[config.mk]
export PLATFORM = asap7
export DESIGN_NAME = low_frequency_apb_regbank_flat
export DESIGN_NICKNAME = d
export VERILOG_FILES = /design/src/rtl/low_frequency_apb_regbank_if.sv /design/src/rtl/low_frequency_apb_regbank.sv /design/src/flat_wrapper.sv
export SDC_FILE = /design/constraint.sdc
export NUM_CORES = 1
export LEC_CHECK = 0
export ABC_AREA = 0
export CAP_MARGIN = 30
export CORE_ASPECT_RATIO = 1.25
export CORE_MARGIN = 1
export CORE_UTILIZATION = 50
export CORNER = TC
export DETAILED_ROUTE_END_ITERATION = 16
export DONT_BUFFER_PORTS = 1
export GPL_ROUTABILITY_DRIVEN = 1
export PLACE_DENSITY = 0.68
export REMOVE_ABC_BUFFERS = 1
export SLEW_MARGIN = 5
export SYNTH_ARGS = -nofsm -noshare
export SYNTH_HDL_FRONTEND = slang
export SYNTH_SLANG_ARGS = --single-unit
[constraint.sdc]
# times in ps, capacitances in fF
create_clock -name b_pclk -period 770 [get_ports b_pclk]
set_input_delay 115.5 -clock b_pclk [delete_from_list [all_inputs] [get_ports b_pclk]]
set_output_delay 115.5 -clock b_pclk [all_outputs]
set_load 1 [all_outputs]
[src/rtl/low_frequency_apb_regbank_if.sv]
// rtl/low_frequency_apb_regbank_if.sv - APB bus bundle between the bridge B-side requester and the register bank
interface low_frequency_apb_regbank_if #(
    parameter int ADDR_WD = 32,
    parameter int DATA_WD = 32,
    parameter int STRB_WD = 4,
    parameter int PROT_WD = 3
);
    logic               b_psel;
    logic               b_penable;
    logic               b_pwrite;
    logic [ADDR_WD-1:0] b_paddr;
    logic [DATA_WD-1:0] b_pwdata;
    logic [PROT_WD-1:0] b_pprot;
    logic [STRB_WD-1:0] b_pstrb;
    logic [DATA_WD-1:0] b_prdata;
    logic               b_pready;
    logic               b_pslverr;

    modport master (
        output b_psel, b_penable, b_pwrite, b_paddr, b_pwdata, b_pprot, b_pstrb,
        input  b_prdata, b_pready, b_pslverr
    );

    modport slave (
        input  b_psel, b_penable, b_pwrite, b_paddr, b_pwdata, b_pprot, b_pstrb,
        output b_prdata, b_pready, b_pslverr
    );
endinterface

[src/rtl/low_frequency_apb_regbank.sv]
// rtl/low_frequency_apb_regbank.sv - APB completer with byte-strobed control registers and a read-only status word
module low_frequency_apb_regbank #(
    parameter int ADDR_WD     = 32,
    parameter int DATA_WD     = 32,
    parameter int STRB_WD     = 4,
    parameter int PROT_WD     = 3,
    parameter int NUM_REGS    = 16,
    parameter int WAIT_CYCLES = 2
) (
    input  logic                         b_pclk,
    input  logic                         b_prst_n,
    low_frequency_apb_regbank_if.slave   apb,
    input  logic [DATA_WD-1:0]           status_in,
    output logic [NUM_REGS*DATA_WD-1:0]  reg_q,
    output logic [NUM_REGS-1:0]          wr_pulse
);
    localparam int                IDX_WD    = $clog2(NUM_REGS);
    localparam logic [IDX_WD-1:0] LAST_IDX  = IDX_WD'(NUM_REGS - 1);
    localparam logic [3:0]        WAIT_INIT = 4'(WAIT_CYCLES);

    typedef enum logic [1:0] {S_IDLE, S_ACCESS, S_RESP} state_t;

    state_t              state_q, state_d;
    logic [3:0]          cnt_q, cnt_d;
    logic                pready_q, pready_d;
    logic                pslverr_q, pslverr_d;
    logic [DATA_WD-1:0]  prdata_q, prdata_d;
    logic [IDX_WD-1:0]   idx_q;
    logic                write_q;
    logic                err_q;
    logic [DATA_WD-1:0]  regs_q [NUM_REGS];
    logic [NUM_REGS-1:0] wr_pulse_q;

    logic                capture;
    logic                commit;
    logic                pfire;
    logic [IDX_WD-1:0]   dec_idx;
    logic                dec_err;
    logic [IDX_WD-1:0]   sel_idx;
    logic                sel_err;
    logic                sel_write;
    logic [DATA_WD-1:0]  rd_word;
    logic                unused_prot;

    assign unused_prot = ^apb.b_pprot;

    // Decode is evaluated on the live bus and frozen at the setup edge.
    assign dec_idx = apb.b_paddr[2 +: IDX_WD];
    assign dec_err = (|(apb.b_paddr >> (2 + IDX_WD)))
                   | (|apb.b_paddr[1:0])
                   | (apb.b_pwrite & (dec_idx == LAST_IDX))
                   | (apb.b_pwrite & ~apb.b_pprot[0] & (dec_idx == '0));

    // With zero wait states the response is loaded at the setup edge, so use the live decode.
    assign sel_idx   = (state_q == S_IDLE) ? dec_idx      : idx_q;
    assign sel_err   = (state_q == S_IDLE) ? dec_err      : err_q;
    assign sel_write = (state_q == S_IDLE) ? apb.b_pwrite : write_q;
    assign rd_word   = (sel_idx == LAST_IDX) ? status_in : regs_q[sel_idx];

    assign pfire = apb.b_penable & pready_q;

    always_comb begin
        state_d   = state_q;
        cnt_d     = cnt_q;
        pready_d  = 1'b0;
        pslverr_d = 1'b0;
        prdata_d  = '0;
        capture   = 1'b0;
        commit    = 1'b0;
        case (state_q)
            S_IDLE: begin
                if (apb.b_psel && !apb.b_penable) begin
                    capture = 1'b1;
                    cnt_d   = WAIT_INIT;
                    if (WAIT_INIT == 4'd0) begin
                        state_d   = S_RESP;
                        pready_d  = 1'b1;
                        pslverr_d = sel_err;
                        prdata_d  = (sel_err || sel_write) ? '0 : rd_word;
                    end else begin
                        state_d = S_ACCESS;
                    end
                end
            end
            S_ACCESS: begin
                if (!apb.b_psel) begin
                    state_d = S_IDLE;
                end else if (cnt_q <= 4'd1) begin
                    cnt_d     = 4'd0;
                    state_d   = S_RESP;
                    pready_d  = 1'b1;
                    pslverr_d = sel_err;
                    prdata_d  = (sel_err || sel_write) ? '0 : rd_word;
                end else begin
                    cnt_d = cnt_q - 4'd1;
                end
            end
            S_RESP: begin
                state_d = S_IDLE;
                commit  = pfire & write_q & ~err_q;
            end
            default: state_d = S_IDLE;
        endcase
    end

    always_ff @(posedge b_pclk or negedge b_prst_n) begin
        if (!b_prst_n) begin
            state_q   <= S_IDLE;
            cnt_q     <= '0;
            pready_q  <= 1'b0;
            pslverr_q <= 1'b0;
            prdata_q  <= '0;
        end else begin
            state_q   <= state_d;
            cnt_q     <= cnt_d;
            pready_q  <= pready_d;
            pslverr_q <= pslverr_d;
            prdata_q  <= prdata_d;
        end
    end

    always_ff @(posedge b_pclk or negedge b_prst_n) begin
        if (!b_prst_n) begin
            idx_q      <= '0;
            write_q    <= 1'b0;
            err_q      <= 1'b0;
            regs_q     <= '{default: '0};
            wr_pulse_q <= '0;
        end else begin
            wr_pulse_q <= '0;
            if (capture) begin
                idx_q   <= dec_idx;
                write_q <= apb.b_pwrite;
                err_q   <= dec_err;
            end
            if (commit) begin
                for (int k = 0; k < STRB_WD; k++) begin
                    if (apb.b_pstrb[k]) begin
                        regs_q[idx_q][k*8 +: 8] <= apb.b_pwdata[k*8 +: 8];
                    end
                end
                if (|apb.b_pstrb) begin
                    wr_pulse_q[idx_q] <= 1'b1;
                end
            end
        end
    end

    for (genvar i = 0; i < NUM_REGS; i++) begin : g_out
        if (i == NUM_REGS - 1) begin : g_status
            assign reg_q[i*DATA_WD +: DATA_WD] = '0;
        end else begin : g_ctrl
            assign reg_q[i*DATA_WD +: DATA_WD] = regs_q[i];
        end
    end

    assign wr_pulse      = wr_pulse_q;
    assign apb.b_pready  = pready_q;
    assign apb.b_pslverr = pslverr_q;
    assign apb.b_prdata  = prdata_q;
endmodule

[src/flat_wrapper.sv]
// flat-port wrapper written by rule: the top's interface ports become plain ports
module low_frequency_apb_regbank_flat 
#(
    parameter int ADDR_WD     = 32,
    parameter int DATA_WD     = 32,
    parameter int STRB_WD     = 4,
    parameter int PROT_WD     = 3,
    parameter int NUM_REGS    = 16,
    parameter int WAIT_CYCLES = 2
)
  (b_pclk, b_prst_n, status_in, reg_q, wr_pulse, apb_b_psel, apb_b_penable, apb_b_pwrite, apb_b_paddr, apb_b_pwdata, apb_b_pprot, apb_b_pstrb, apb_b_prdata, apb_b_pready, apb_b_pslverr);
  low_frequency_apb_regbank_if #(.ADDR_WD(ADDR_WD), .DATA_WD(DATA_WD), .STRB_WD(STRB_WD), .PROT_WD(PROT_WD)) apb_i ();
  input  logic b_pclk;
  input  logic b_prst_n;
  input  logic [DATA_WD-1:0] status_in;
  output logic [NUM_REGS*DATA_WD-1:0] reg_q;
  output logic [NUM_REGS-1:0] wr_pulse;
  input wire logic [$bits(apb_i.b_psel)-1:0] apb_b_psel;
  input wire logic [$bits(apb_i.b_penable)-1:0] apb_b_penable;
  input wire logic [$bits(apb_i.b_pwrite)-1:0] apb_b_pwrite;
  input wire logic [$bits(apb_i.b_paddr)-1:0] apb_b_paddr;
  input wire logic [$bits(apb_i.b_pwdata)-1:0] apb_b_pwdata;
  input wire logic [$bits(apb_i.b_pprot)-1:0] apb_b_pprot;
  input wire logic [$bits(apb_i.b_pstrb)-1:0] apb_b_pstrb;
  output wire logic [$bits(apb_i.b_prdata)-1:0] apb_b_prdata;
  output wire logic [$bits(apb_i.b_pready)-1:0] apb_b_pready;
  output wire logic [$bits(apb_i.b_pslverr)-1:0] apb_b_pslverr;
  assign apb_i.b_psel = apb_b_psel;
  assign apb_i.b_penable = apb_b_penable;
  assign apb_i.b_pwrite = apb_b_pwrite;
  assign apb_i.b_paddr = apb_b_paddr;
  assign apb_i.b_pwdata = apb_b_pwdata;
  assign apb_i.b_pprot = apb_b_pprot;
  assign apb_i.b_pstrb = apb_b_pstrb;
  assign apb_b_prdata = apb_i.b_prdata;
  assign apb_b_pready = apb_i.b_pready;
  assign apb_b_pslverr = apb_i.b_pslverr;
  low_frequency_apb_regbank #(.ADDR_WD(ADDR_WD), .DATA_WD(DATA_WD), .STRB_WD(STRB_WD), .PROT_WD(PROT_WD), .NUM_REGS(NUM_REGS), .WAIT_CYCLES(WAIT_CYCLES)) u_core (.b_pclk(b_pclk), .b_prst_n(b_prst_n), .apb(apb_i), .status_in(status_in), .reg_q(reg_q), .wr_pulse(wr_pulse));
endmodule
-- Word level (Yosys, flattened, before mapping)
Cells that the tools add are included.
- flip-flop bits (word level): 574
- logic and storage cells: 116
- output and inout bits: 562
- input port bits: 108
- muxes and demuxes: 51
- bitwise gates (word level): 13
- order comparisons: 6
- equal/unequal tests: 7
- $add $sub $neg: 1
- reduce and logical (&&, ||, !) cells: 13
- operator list (cell ; count):
    512-bit 2-to-1 mux ; 7
    512-bit bitwise mux ; 4
    32-bit demux with 4-bit select ; 4
    32-bit 2-to-1 mux ; 8
    32-bit binary-select mux with 4-bit select ; 1
    16-bit 2-to-1 mux ; 3
    26-bit OR reduction ; 1
    24-bit 2-to-1 mux ; 1
    4-bit 2-to-1 mux ; 4
    1-bit 2-to-1 mux ; 12
    5-bit >= comparator (second input constant) ; 2
    4-bit NOT with 5-bit output ; 2
    4-bit equality test (second input constant) ; 2
    8-bit 2-to-1 mux ; 1
    4-bit case mux with 2 select lines ; 1
    1-bit AND ; 6
    2-bit 2-to-1 mux ; 3
    4-bit by 5-bit < comparator with 1-bit output (second input constant) ; 1
    5-bit by 1-bit < comparator with 1-bit output (second input constant) ; 1
    1-bit demux with 4-bit select ; 1
    4-bit by 1-bit >= comparator with 1-bit output (second input constant) ; 1
    4-bit by 1-bit less-or-equal comparator with 1-bit output (second input constant) ; 1
    4-bit zero test ; 1
    2-bit != test (second input constant) ; 2
    other kinds (16) ; 21

-- Longest topological paths before layout
Gate-level depths: netlist of run 1.
- depth after elaboration: 16
- mapped depth: 10
- depth with buffers taken out: 6

-- Least setup slack after synthesis of run 1
No wires, ideal clock.
- kind: input-to-reg
- start: in apb_b_paddr[2]
- end: reg u_core.prdata_q[17] (netlist: u_core.apb.b_prdata[17])
- data arrival time: 318.4 ps
- path buffers: 2
- cell stages on the path: 8
- setup time: 28.3 ps
- slack: 423.3 ps
- required time: 741.7 ps
- path through: INVx1 -> NAND2x2 -> NAND2x2 -> BUFx6f -> BUFx4f -> AO221x1 -> AO33x2 -> AOI211x1
- longest elaborated chain between the ends: 10
- elaborated cells between the ends (all ways): 19
- classes of those cells: eq/ne: 2; mux: 10; bitwise: 5; reduce/logical: 2
- RTL lines (what ; RTL line ; text):
    start: declaration ; flat_wrapper.sv:21 ; input wire logic [$bits(apb_i.b_paddr)-1:0] apb_b_paddr;
    4-bit 2-to-1 mux or 4-bit equality test (tied branches) ; low_frequency_apb_regbank.sv:55, low_frequency_apb_regbank.sv:51 ;
    4-bit NOT with 5-bit output (not written as such) or 1-bit AND (tied branches) ; low_frequency_apb_regbank.sv:58, low_frequency_apb_regbank.sv:51 ;
    32-bit binary-select mux with 4-bit select or 1-bit bitwise OR (tied branches) ; low_frequency_apb_regbank.sv:58, low_frequency_apb_regbank.sv:51 ;
    32-bit 2-to-1 mux (not written as such) or 1-bit bitwise OR (tied branches) ; low_frequency_apb_regbank.sv:58, low_frequency_apb_regbank.sv:52 ;
    32-bit 2-to-1 mux (not written as such) or 1-bit 2-to-1 mux (tied branches) ; low_frequency_apb_regbank.sv:58, low_frequency_apb_regbank.sv:56 ;
    32-bit 2-to-1 mux or 1-bit logical OR (tied branches) ; low_frequency_apb_regbank.sv:58, low_frequency_apb_regbank.sv:93 ;
    32-bit 2-to-1 mux * ; low_frequency_apb_regbank.sv:93 ; prdata_d = (sel_err || sel_write) ? '0 : rd_word;
    32-bit 2-to-1 mux * ; low_frequency_apb_regbank.sv:88 ; end else if (cnt_q <= 4'd1) begin
    32-bit 2-to-1 mux * ; low_frequency_apb_regbank.sv:86 ; if (!apb.b_psel) begin
    32-bit 2-to-1 mux * ; low_frequency_apb_regbank.sv:70 ; case (state_q)
    via u_core.prdata_d[17] ; low_frequency_apb_regbank.sv:27 ; logic [DATA_WD-1:0] prdata_q, prdata_d;
    end signal: assignment ; low_frequency_apb_regbank.sv:118 ; prdata_q <= prdata_d;
    end: declaration ; low_frequency_apb_regbank.sv:27 ;
The timed path passes the listed nets; every way through them passes the cells marked *. The select of a mux whose other input is x is not followed.
A chain may end at the register's enable or synchronous reset.

-- Worst setup path after layout of run 1
- start: reg u_core.state_q[1]
- end: reg u_core.prdata_q[22] (netlist: u_core.apb.b_prdata[22])
- longest elaborated chain between the ends: 11
- elaborated cells between the ends (all ways): 16
- classes of those cells: eq/ne: 2; mux: 11; bitwise: 1; reduce/logical: 2
- RTL lines (what ; RTL line ; text):
    start: declaration ; low_frequency_apb_regbank.sv:23 ; state_t state_q, state_d;
    start signal: assignment ; low_frequency_apb_regbank.sv:114 ; state_q <= state_d;
    2-bit zero test ; low_frequency_apb_regbank.sv:55, low_frequency_apb_regbank.sv:56, low_frequency_apb_regbank.sv:57 ;
    4-bit 2-to-1 mux ; low_frequency_apb_regbank.sv:55 ; assign sel_idx = (state_q == S_IDLE) ? dec_idx : idx_q;
    4-bit NOT with 5-bit output (not written as such) ; low_frequency_apb_regbank.sv:58 ; assign rd_word = (sel_idx == LAST_IDX) ? status_in : regs_q[sel_idx];
    32-bit binary-select mux with 4-bit select ; low_frequency_apb_regbank.sv:58 ;
    32-bit 2-to-1 mux (not written as such) (2 in a row) ; low_frequency_apb_regbank.sv:58 ;
    32-bit 2-to-1 mux ; low_frequency_apb_regbank.sv:58 ;
    32-bit 2-to-1 mux ; low_frequency_apb_regbank.sv:93 ;
    32-bit 2-to-1 mux ; low_frequency_apb_regbank.sv:88 ;
    32-bit 2-to-1 mux ; low_frequency_apb_regbank.sv:86 ;
    32-bit 2-to-1 mux * ; low_frequency_apb_regbank.sv:70 ;
    via u_core.prdata_d[22] ; low_frequency_apb_regbank.sv:27 ;
Marked as above.

==> out/metrics.cfg, run 1 <==
[outcome]
status=finished clean

[critical_path]
crit_family=simple AND/OR/NAND/NOR gates
crit_path_start=u_core.state_q[1]
regToRegSetupSlack_ps=158
start_kind=flop
end_kind=flop
r2r_end=u_core.apb.b_prdata[22]
crit_path_frequent_cell=NAND2x2
worst-path-stages=7
r2r_start=u_core.state_q[1]
crit_fanout=53
crit_chain=NAND2x2 > NAND2x2 > NAND2x2 > BUFx6f > AOI221x1 > OR4x1 > AND3x2
worst-endpoint-required_ps=866
arrival_ps=707
worstSetupPathType=reg2reg
rr_worst_depth=7
critPathBufInv=1
worstSetupEndpoint=u_core.apb.b_prdata[22]
crit_slowest_cell=DFFASRHQNx1
slowest_delay_ps=123

[sta]
period_minus_slack_ps=612
drv_slew=0
rsz0062_at_grt=no
hold_ws_ps=12.1
setup_viol=0
worst_slew_pin_slew_ps=289
fmax_mhz=1630
fin_crit_sh_pct=79.4
fin_worst_skew_ps=11.0
hold_violations=0
slew_headroom_pct=9.69

[cells_and_area]
fin_nets=3615
drive_above_1_share_pct=12.4
n_antenna_cell=0
layout_common_cells=AO21x1 (691), INVx1 (546), DFFASRHQNx1 (543), TIEHIx1 (543), NOR2x1 (483)
n_fill_cell=4939
area_delta_synth_final_pct=-3.11
multiInputGateArea_um2=173
mostFrequentLayoutCell=AO21x1
seq_area_um2=206

[power]
leakage_uw=0.347
p_switching_uw=609
p_comb_share_pct=25.7
pwr-share-clk_pct=33.8
seqPwrFrac_pct=40.4
power_density_mw_per_mm2=3870
sw_frac_of_total_pct=34.7
intPower_uw=1150
ir_drop_mv=3.46
power_uw=1750

[floorplan]
chipWidth_um=29.4
num_io_pins=670
placementRows=126
fp.dieArea_mm2=0.00106
initial_utilization_pct=50.3
die_h_um=36.2
coreArea_um2=930

[logic_synthesis]
ys_types=39
syn_inst=3661
synth-main-ff-cell=DFFASRHQNx1
yosys_warnings=1
synth-compound-area-share_pct=22.0
yosys.area.top_type=DFFASRHQNx1
synth_comb_area_leader=compound AO/OA/AOI/OAI gates
synth-xor-area-share_pct=0
yosys.area_share.simple_pct=15.1
synth_area_um2=468
syn_avg_cell_area_um2=0.128
synth-async-reset-ratio_pct=100
synth_area_leaders=DFFASRHQNx1 (44%), AO21x1 (13%), BUFx2 (9.9%)
ys_ff_latch=543
ys_seq_area_share_pct=44.0
synth_top_area_share_pct=44.0
synth_fa_ha_area_share_pct=0

[cts]
htree_levels=1
postCtsSetupBuffers=0
cts_num_sinks=543
path_clk_slew_ps=17
clk_latency_ps=103
ctsHoldBuffers=1
root_buffer=BUFx8
cts_tree=done
ctsLongestPathBuffers=3
cts_buffers=29

[grt]
grt_overflow=0
grt_first_pass_wirelength_mm=18.5
grtUsageTotal_pct=14.6
grt_start_max_net_pins=143
grt_pass1_vias=26900

[routing]
ant_nets=0
wl_mm=13.5
wire_per_inst_um=3.50
dr.first_iter.drc_count=920
num_vias=32000
drc=0
viasPerCell=8.33
firstDrtPassIters=4

[job]
drv_cap=0

[worst_hold_path]
hold_path.class=in2reg

[placed_design]
dp.final_hpwl_mm=8.96
io_buffers=0
gp_congestion=0.602

worst min path at each step:
stage | startpoint | endpoint | slack [ps] | depth (start not counted)
final | apb_b_psel | u_core.state_q[1] | 12 | 1
after CTS | apb_b_pwdata[25] | u_core.reg_q[473] | 4 | 1
after detailed placement | u_core.cnt_q[3] | u_core.cnt_q[3] | 65 | 1
after floorplan | u_core.cnt_q[3] | u_core.cnt_q[3] | 62 | 1
after global routing | apb_b_psel | u_core.state_q[1] | 3 | 1
after global placement | u_core.cnt_q[3] | u_core.cnt_q[3] | 64 | 1
state kept, by name, summed over array words and instances, names as in the netlist:
name                  cells
u_core.wr_pulse          16
u_core.apb.b_pready       1
u_core.apb.b_prdata      32
u_core.regs_q             1
u_core.apb.b_pslverr      1
u_core.state_q            2
u_core.cnt_q              4
u_core.idx_q              4
u_core.err_q              1
u_core.reg_q            480
u_core.write_q            1
layout make-up:
cell class                      count  area share (%)
Clock buffer                       43            2.38
Tie cell                          575            5.55
Multi-Input combinational cell   1792            38.3
Clock inverter                      7           0.251
Tap cell                          316            2.03
Timing Repair Buffer               20           0.779
Sequential cell                   543            45.4
Inverter                          546            5.27
kinds of logic after synthesis:
kind of cell | Yosys count
buf+inv | 1324
compound gates | 1030
simple gates | 762
flops | 543
other cells | 2
metal layers:
layer / wire length, um / up-vias / GRT usage, %
M1: - / 10400 / -
M2: 4400 / 17900 / 32.6
M3: 6370 / 3126 / 29.6
M4: 2110 / 510 / 6.01
M5: 584 / 2 / 3.36
M6: 3 / 0 / 0
M7: 0 / - / 0
cell usage after synthesis (all sizes together), types with 2 or more instances:
master       n
DFFASRHQN  543
OAI21       10
AO221       16
OA31         4
AND2        47
OR5          4
INV        546
OR3         23
AO21       693
OR4         32
OA21        81
AND4        12
AO31         2
AOI211       3
BUF        778
OA33        25
AND3       133
AOI21        7
OR2          5
NAND2       19
AOI221      25
AO33         4
OA211      160
NOR2       485
power groups by stage:
stage / Clock (uW) / Sequential, uW / Combinational, uW
6_report: 594 / 710 / 451
4_1_cts: 595 / 710 / 444
3_3_place_gp: 0 / 728 / 437
2_1_floorplan: 0 / 726 / 314
5_1_grt: 618 / 709 / 466
3_5_place_dp: 0 / 728 / 439
worst register-to-register path, stage delays in order (launching register included):
cell and delay [ps]:
DFFASRHQNx1 123, NAND2x2 78, NAND2x2 69, NAND2x2 107, BUFx6f 51, AOI221x1 96, OR4x1 55, AND3x2 25
through the flow:
| stage | instances | cell area [um2] | setup slack (ps) | util (%) | setup TNS, ps |
|---|---|---|---|---|---|
| floorplan | 3456 | 428 | -222 | - | -6350 |
| global placement | 3789 | 440 | 206 | 47.4 | 0 |
| detailed placement | 3790 | 440 | 202 | 47.4 | 0 |
| CTS | 3841 | 453 | 195 | 48.7 | 0 |
| global route | 3842 | 453 | 157 | 48.7 | 0 |
| finish | 3842 | 453 | 158 | 48.7 | 0 |
No activity file was read; power rests on OpenSTA's default activity.
==> run 2, diff against run 1 <==
==> constraint.sdc (replaced) <==
# times in ps, capacitances in fF
create_clock -name b_pclk -period 625 [get_ports b_pclk]
set_input_delay 93.75 -clock b_pclk [delete_from_list [all_inputs] [get_ports b_pclk]]
set_output_delay 93.75 -clock b_pclk [all_outputs]
set_load 1 [all_outputs]
==> out/metrics.cfg, run 2 (synthesis results as in run 1) <==
[critical_path]
crit_slowest_cell=DFFASRHQNx1
critPathBufInv=3
slowest_delay_ps=102
regToRegSetupSlack_ps=44
r2r_start=u_core.state_q[1]
rr_worst_depth=8
crit_family=compound AO/OA/AOI/OAI gates
crit_fanout=62
worstSetupPathType=reg2reg
r2r_end=u_core.apb.b_prdata[10]
end_kind=flop
crit_chain=BUFx3 > AO21x2 > NAND2x2 > BUFx6f > BUFx24 > OA211x2 > OA33x2 > AND3x2
start_kind=flop
arrival_ps=676
worst-endpoint-required_ps=721

[worst_hold_path]
hold_path.class=in2async

[placed_design]
placed_area_um2=441
gp_congestion=0.597
dp_slack_ps=132
dp.final_hpwl_mm=8.97
io_buffers=0

[cells_and_area]
n_antenna_cell=0
fin_nets=3674
mostFrequentLayoutCell=AO21x1
drive_above_1_share_pct=13.9
largest_reg_flops=480
final_area_um2=459
layout_common_cells=AO21x1 (691), INVx1 (546), DFFASRHQNx1 (543), TIEHIx1 (543), NOR2x1 (483)
area_delta_synth_final_pct=-1.77

[floorplan]
initial_utilization_pct=50.3
coreArea_um2=930
chipWidth_um=29.4
die_h_um=36.2
num_io_pins=670
placementRows=126
fp.dieArea_mm2=0.00106

[sta]
drv_slew=0
slew_headroom_pct=1.13
rsz0062_at_grt=no
fmax_mhz=1720
hold_ws_ps=-1.72
worst_slew_pin_slew_ps=316
fin_worst_skew_ps=12.1
hold_violations=1
period_minus_slack_ps=581
fin_tns_setup_ps=0
worst_slack_ps=44.3
fin_crit_sh_pct=92.9
setup_viol=0

[grt]
grtUsageTotal_pct=14.5
grt_pass1_vias=26800
grt_first_pass_wirelength_mm=18.5
grt_overflow=0
grt_start_max_net_pins=150

[routing]
drc=0
dr.first_iter.drc_count=959
wire_per_inst_um=3.45
wl_mm=13.5
num_vias=32100
viasPerCell=8.23
ant_nets=0
firstDrtPassIters=4

[outcome]
violations=negative hold slack
status=finished, violations left

[power]
ir_drop_mv=3.41
power_density_mw_per_mm2=4880
leakage_uw=0.356
pwr-share-clk_pct=34.5
intPower_uw=1470
p_switching_uw=772
p_comb_share_pct=26.5
sw_frac_of_total_pct=34.5
seqPwrFrac_pct=39.0

[cts]
clk_latency_ps=106
root_buffer=BUFx8
cts_buffers=30
htree_levels=1
postCtsSetupBuffers=0
cts_num_sinks=543
cts_tree=done
ctsLongestPathBuffers=3
path_clk_slew_ps=19

[job]
drv_cap=0

-- run 2: final cells by class --
| cell class | instances | area, um2 |
|---|---|---|
| clock buffers | 49 | 12.0 |
| multi-input cells | 1792 | 173 |
| well taps | 316 | 9.21 |
| repair buffers | 78 | 9.14 |
| inverters | 546 | 23.9 |
| fillers | 4924 | 470 |
| clock inverters | 6 | 0.554 |
| tie cells | 575 | 25.2 |
| flip-flops and latches | 543 | 206 |
-- run 2: power by group through the flow --
stage	clock (uW)	sequential [uW]	combinational, uW
final	773	874	593
after global routing	803	873	612
after CTS	774	874	572
after detailed placement	0	896	546
after global placement	0	896	545
after floorplan	0	895	387
-- run 2: timing repair --
item	in CTS	in global routing
hold buffers	45	3
endpoints found under the setup margin	0	0
endpoints found under the hold margin	617	15
-- run 2: worst max-delay path by stage --
stage | endpoint | cells after the start | start | slack, ps
3_5_place_dp | u_core.apb.b_prdata[0] | 7 | u_core.state_q[1] | 132
6_report | u_core.apb.b_prdata[10] | 8 | u_core.state_q[1] | 44
3_3_place_gp | u_core.apb.b_prdata[0] | 7 | u_core.state_q[1] | 133
5_1_grt | u_core.apb.b_prdata[10] | 8 | u_core.state_q[1] | 59
2_1_floorplan | u_core.apb.b_prdata[30] | 6 | u_core.state_q[1] | -367
4_1_cts | u_core.apb.b_prdata[9] | 7 | u_core.state_q[1] | 126
-- run 2: layer usage --
metal  global-route usage [%]  vias up  share of wire (%)  wire, um
M1                          -    10500                  -         -
M6                          0        2               0.13        18
M3                       29.9     3076                 48      6460
M5                       3.35       12                4.3       584
M2                       32.0    18000                 33      4390
M7                          0        -                  0         0
M4                       6.19      509                 15      2040
-- run 2: worst register-to-register path, delay by kind of cell (launching register included) --
kind | cells | stage delay [ps]
DFF | 1 | 102
and+or+nand+nor | 2 | 36
AOI/OAI and AO/OA | 3 | 224
buffers and inverters | 3 | 211
-- run 2: per-stage QoR --
step,instances,total power [uW],utilization [%]
global placement,3797,1440,47.5
floorplan,3456,1280,-
finish,3905,2240,49.4
global route,3905,2290,49.4
detailed placement,3797,1440,47.5
CTS,3897,2220,49.2
==> run 3, diff against run 2 <==
--- a/config.mk
+++ b/config.mk
@@ -5,7 +5,7 @@
 export SDC_FILE = /design/constraint.sdc
 export NUM_CORES = 1
 export LEC_CHECK = 0
-export ABC_AREA = 0
+export ABC_AREA = 1
 export CAP_MARGIN = 30
 export CORE_ASPECT_RATIO = 1.25
 export CORE_MARGIN = 1
==> out/metrics.cfg, run 3 <==
[outcome]
status=finished, violations left
violations=max-slew violations

[cts]
postCtsSetupBuffers=0
root_buffer=BUFx8
cts_num_sinks=543
ctsLongestPathBuffers=3
cts_buffers=30
clk_latency_ps=106
path_clk_slew_ps=20
cts_tree=done
htree_levels=1
ctsHoldBuffers=41

[logic_synthesis]
synth_common_cells=BUFx2 (659), NOR2x1 (586), INVx1 (584), DFFASRHQNx1 (543), AO21x1 (497)
syn_inst=4049
synth_area_um2=502
synth_area_leaders=DFFASRHQNx1 (41%), NOR2x1 (10%), BUFx2 (9.6%)
ys_ff_latch=543
synth_top_area_share_pct=41.0
syn_avg_cell_area_um2=0.124
yosys_warnings=1
ys_seq_area_share_pct=41.0
post-synth-top-count-cell=BUFx2
synth-main-ff-cell=DFFASRHQNx1
yosys.area.top_type=DFFASRHQNx1
synth-async-reset-ratio_pct=100
ys_types=28

[critical_path]
arrival_ps=626
worst-endpoint-required_ps=719
rr_worst_depth=8
start_kind=flop
crit_fanout=71
r2r_start=u_core.state_q[1]
regToRegSetupSlack_ps=92
worstSetupPathType=reg2reg
r2r_end=u_core.apb.b_prdata[0]
end_kind=flop

[worst_hold_path]
hold_path.class=in2async

[routing]
num_vias=34200
viasPerCell=7.84
ant_nets=0
dr.first_iter.drc_count=783
drc=0
wire_per_inst_um=3.28
firstDrtPassIters=4
wl_mm=14.3

[sta]
drv_slew=56
fin_worst_skew_ps=11.9
rsz0062_at_grt=no
slew_headroom_pct=-14.2
fin_tns_setup_ps=0
worst_slew_pin_slew_ps=365
setup_viol=0
fmax_mhz=1880
fin_crit_sh_pct=85.2
hold_violations=0
period_minus_slack_ps=533

[power]
p_comb_share_pct=33.6
power_density_mw_per_mm2=4460
sw_frac_of_total_pct=41.4
pwr-share-clk_pct=33.7
intPower_uw=1310
seqPwrFrac_pct=32.7
ir_drop_mv=2.53
p_switching_uw=931
leakage_uw=0.364

[grt]
grt_first_pass_wirelength_mm=19.8
grt_overflow=0
grt_start_max_net_pins=146
grtUsageTotal_pct=14.6
grt_pass1_vias=28700

[floorplan]
placementRows=130
die_h_um=37.4
chipWidth_um=30.3
coreArea_um2=993
initial_utilization_pct=50.6
num_io_pins=670
fp.dieArea_mm2=0.00114

[cells_and_area]
final_cells=4356
largest_reg_flops=480
fin_nets=4115
n_fill_cell=5422
final_util_pct=50.7
layout_common_cells=NOR2x1 (586), INVx1 (584), DFFASRHQNx1 (543), TIEHIx1 (543), AO21x1 (497)
drive_above_1_share_pct=6.48
area_delta_synth_final_pct=0.235
n_antenna_cell=0
final_area_um2=503
mostFrequentLayoutCell=NOR2x1

[job]
drv_cap=0

[placed_design]
dp.final_hpwl_mm=9.89
io_buffers=0
dp_cells=4255
placed_area_um2=487
gp_congestion=0.586

-- run 3: cell types whose count changed in the layout (fill, tap and decap cells not counted), moves of 16 or more --
cell,change
OAI21x1,+392
NAND2x1,+257
AOI21x1,+238
AO21x1,-194
OA211x2,-160
NOR2x1,+103
AND3x1,-92
OA21x2,-54
INVx1,+38
AOI221x1,-25
OA33x2,-25
AND3x2,-22
OR3x1,-20
AO221x1,-16
-- run 3: power by group through the flow --
stage	Sequential [uW]	Clock, uW	Combinational [uW]
floorplan	752	0	704
global placement	753	0	721
detailed placement	753	0	724
CTS	734	759	742
global route	733	789	787
finish	734	757	754
-- run 3: logic make-up (layout without fill, tap and decap cells) --
| kind of cell | count (synthesis) | count (layout) | synth area share (%) |
|---|---|---|---|
| DFF | 543 | 543 | 41.0 |
| AOI/OAI and AO/OA | 1171 | 1171 | 24.2 |
| and+or+nand+nor | 995 | 995 | 18.1 |
| other | 2 | 575 | 0.0174 |
| buffers and inverters | 1338 | 746 | 16.6 |
-- run 3: worst max-delay path by stage --
stage                            from                      end
floorplan           u_core.state_q[1]  u_core.apb.b_prdata[25]
global placement    u_core.state_q[1]  u_core.apb.b_prdata[24]
detailed placement  u_core.state_q[0]   u_core.apb.b_prdata[2]
CTS                 u_core.state_q[0]   u_core.apb.b_prdata[2]
global route        u_core.state_q[1]   u_core.apb.b_prdata[0]
finish              u_core.state_q[1]   u_core.apb.b_prdata[0]
-- run 3: per-layer routing --
| metal | up-vias | GRT usage, % | wire (um) |
|---|---|---|---|
| M7 | - | 0 | 3 |
| M1 | 11400 | - | - |
| M2 | 19200 | 31.3 | 4510 |
| M6 | 2 | 0 | 4 |
| M4 | 504 | 6.32 | 2140 |
| M5 | 18 | 3.58 | 637 |
| M3 | 2959 | 30.6 | 7000 |
-- run 3: final cells by class --
type,count,area [um2],share of cell area (%)
tap,326,9.51,1.89
sequential,543,206,40.9
clock inverter,16,1.33,0.264
timing repair buffer,103,12.3,2.45
inverter,588,25.8,5.13
clock buffer,39,10.7,2.13
tie,575,25.2,5.00
multi-input combinational,2166,213,42.3
-- run 3: critical path, cell delays in order, from the launching register on --
cell and delay, ps:
DFFASRHQNx1 125, AOI21x1 75, NOR2x2 48, BUFx6f 56
NOR3x1 62, AOI21x1 25, NAND2x1 13, NOR2x1 12
NOR2x1 12
-- run 3: stage by stage --
stage | hold WS, ps | setup slack (ps) | total power [uW]
after floorplan | 56.4 | -835 | 1460
after global placement | 58.3 | 128 | 1470
after detailed placement | 59.7 | 133 | 1480
after CTS | 0.585 | 128 | 2240
after global routing | 1.36 | 91.9 | 2310
final | 7.71 | 92.4 | 2250
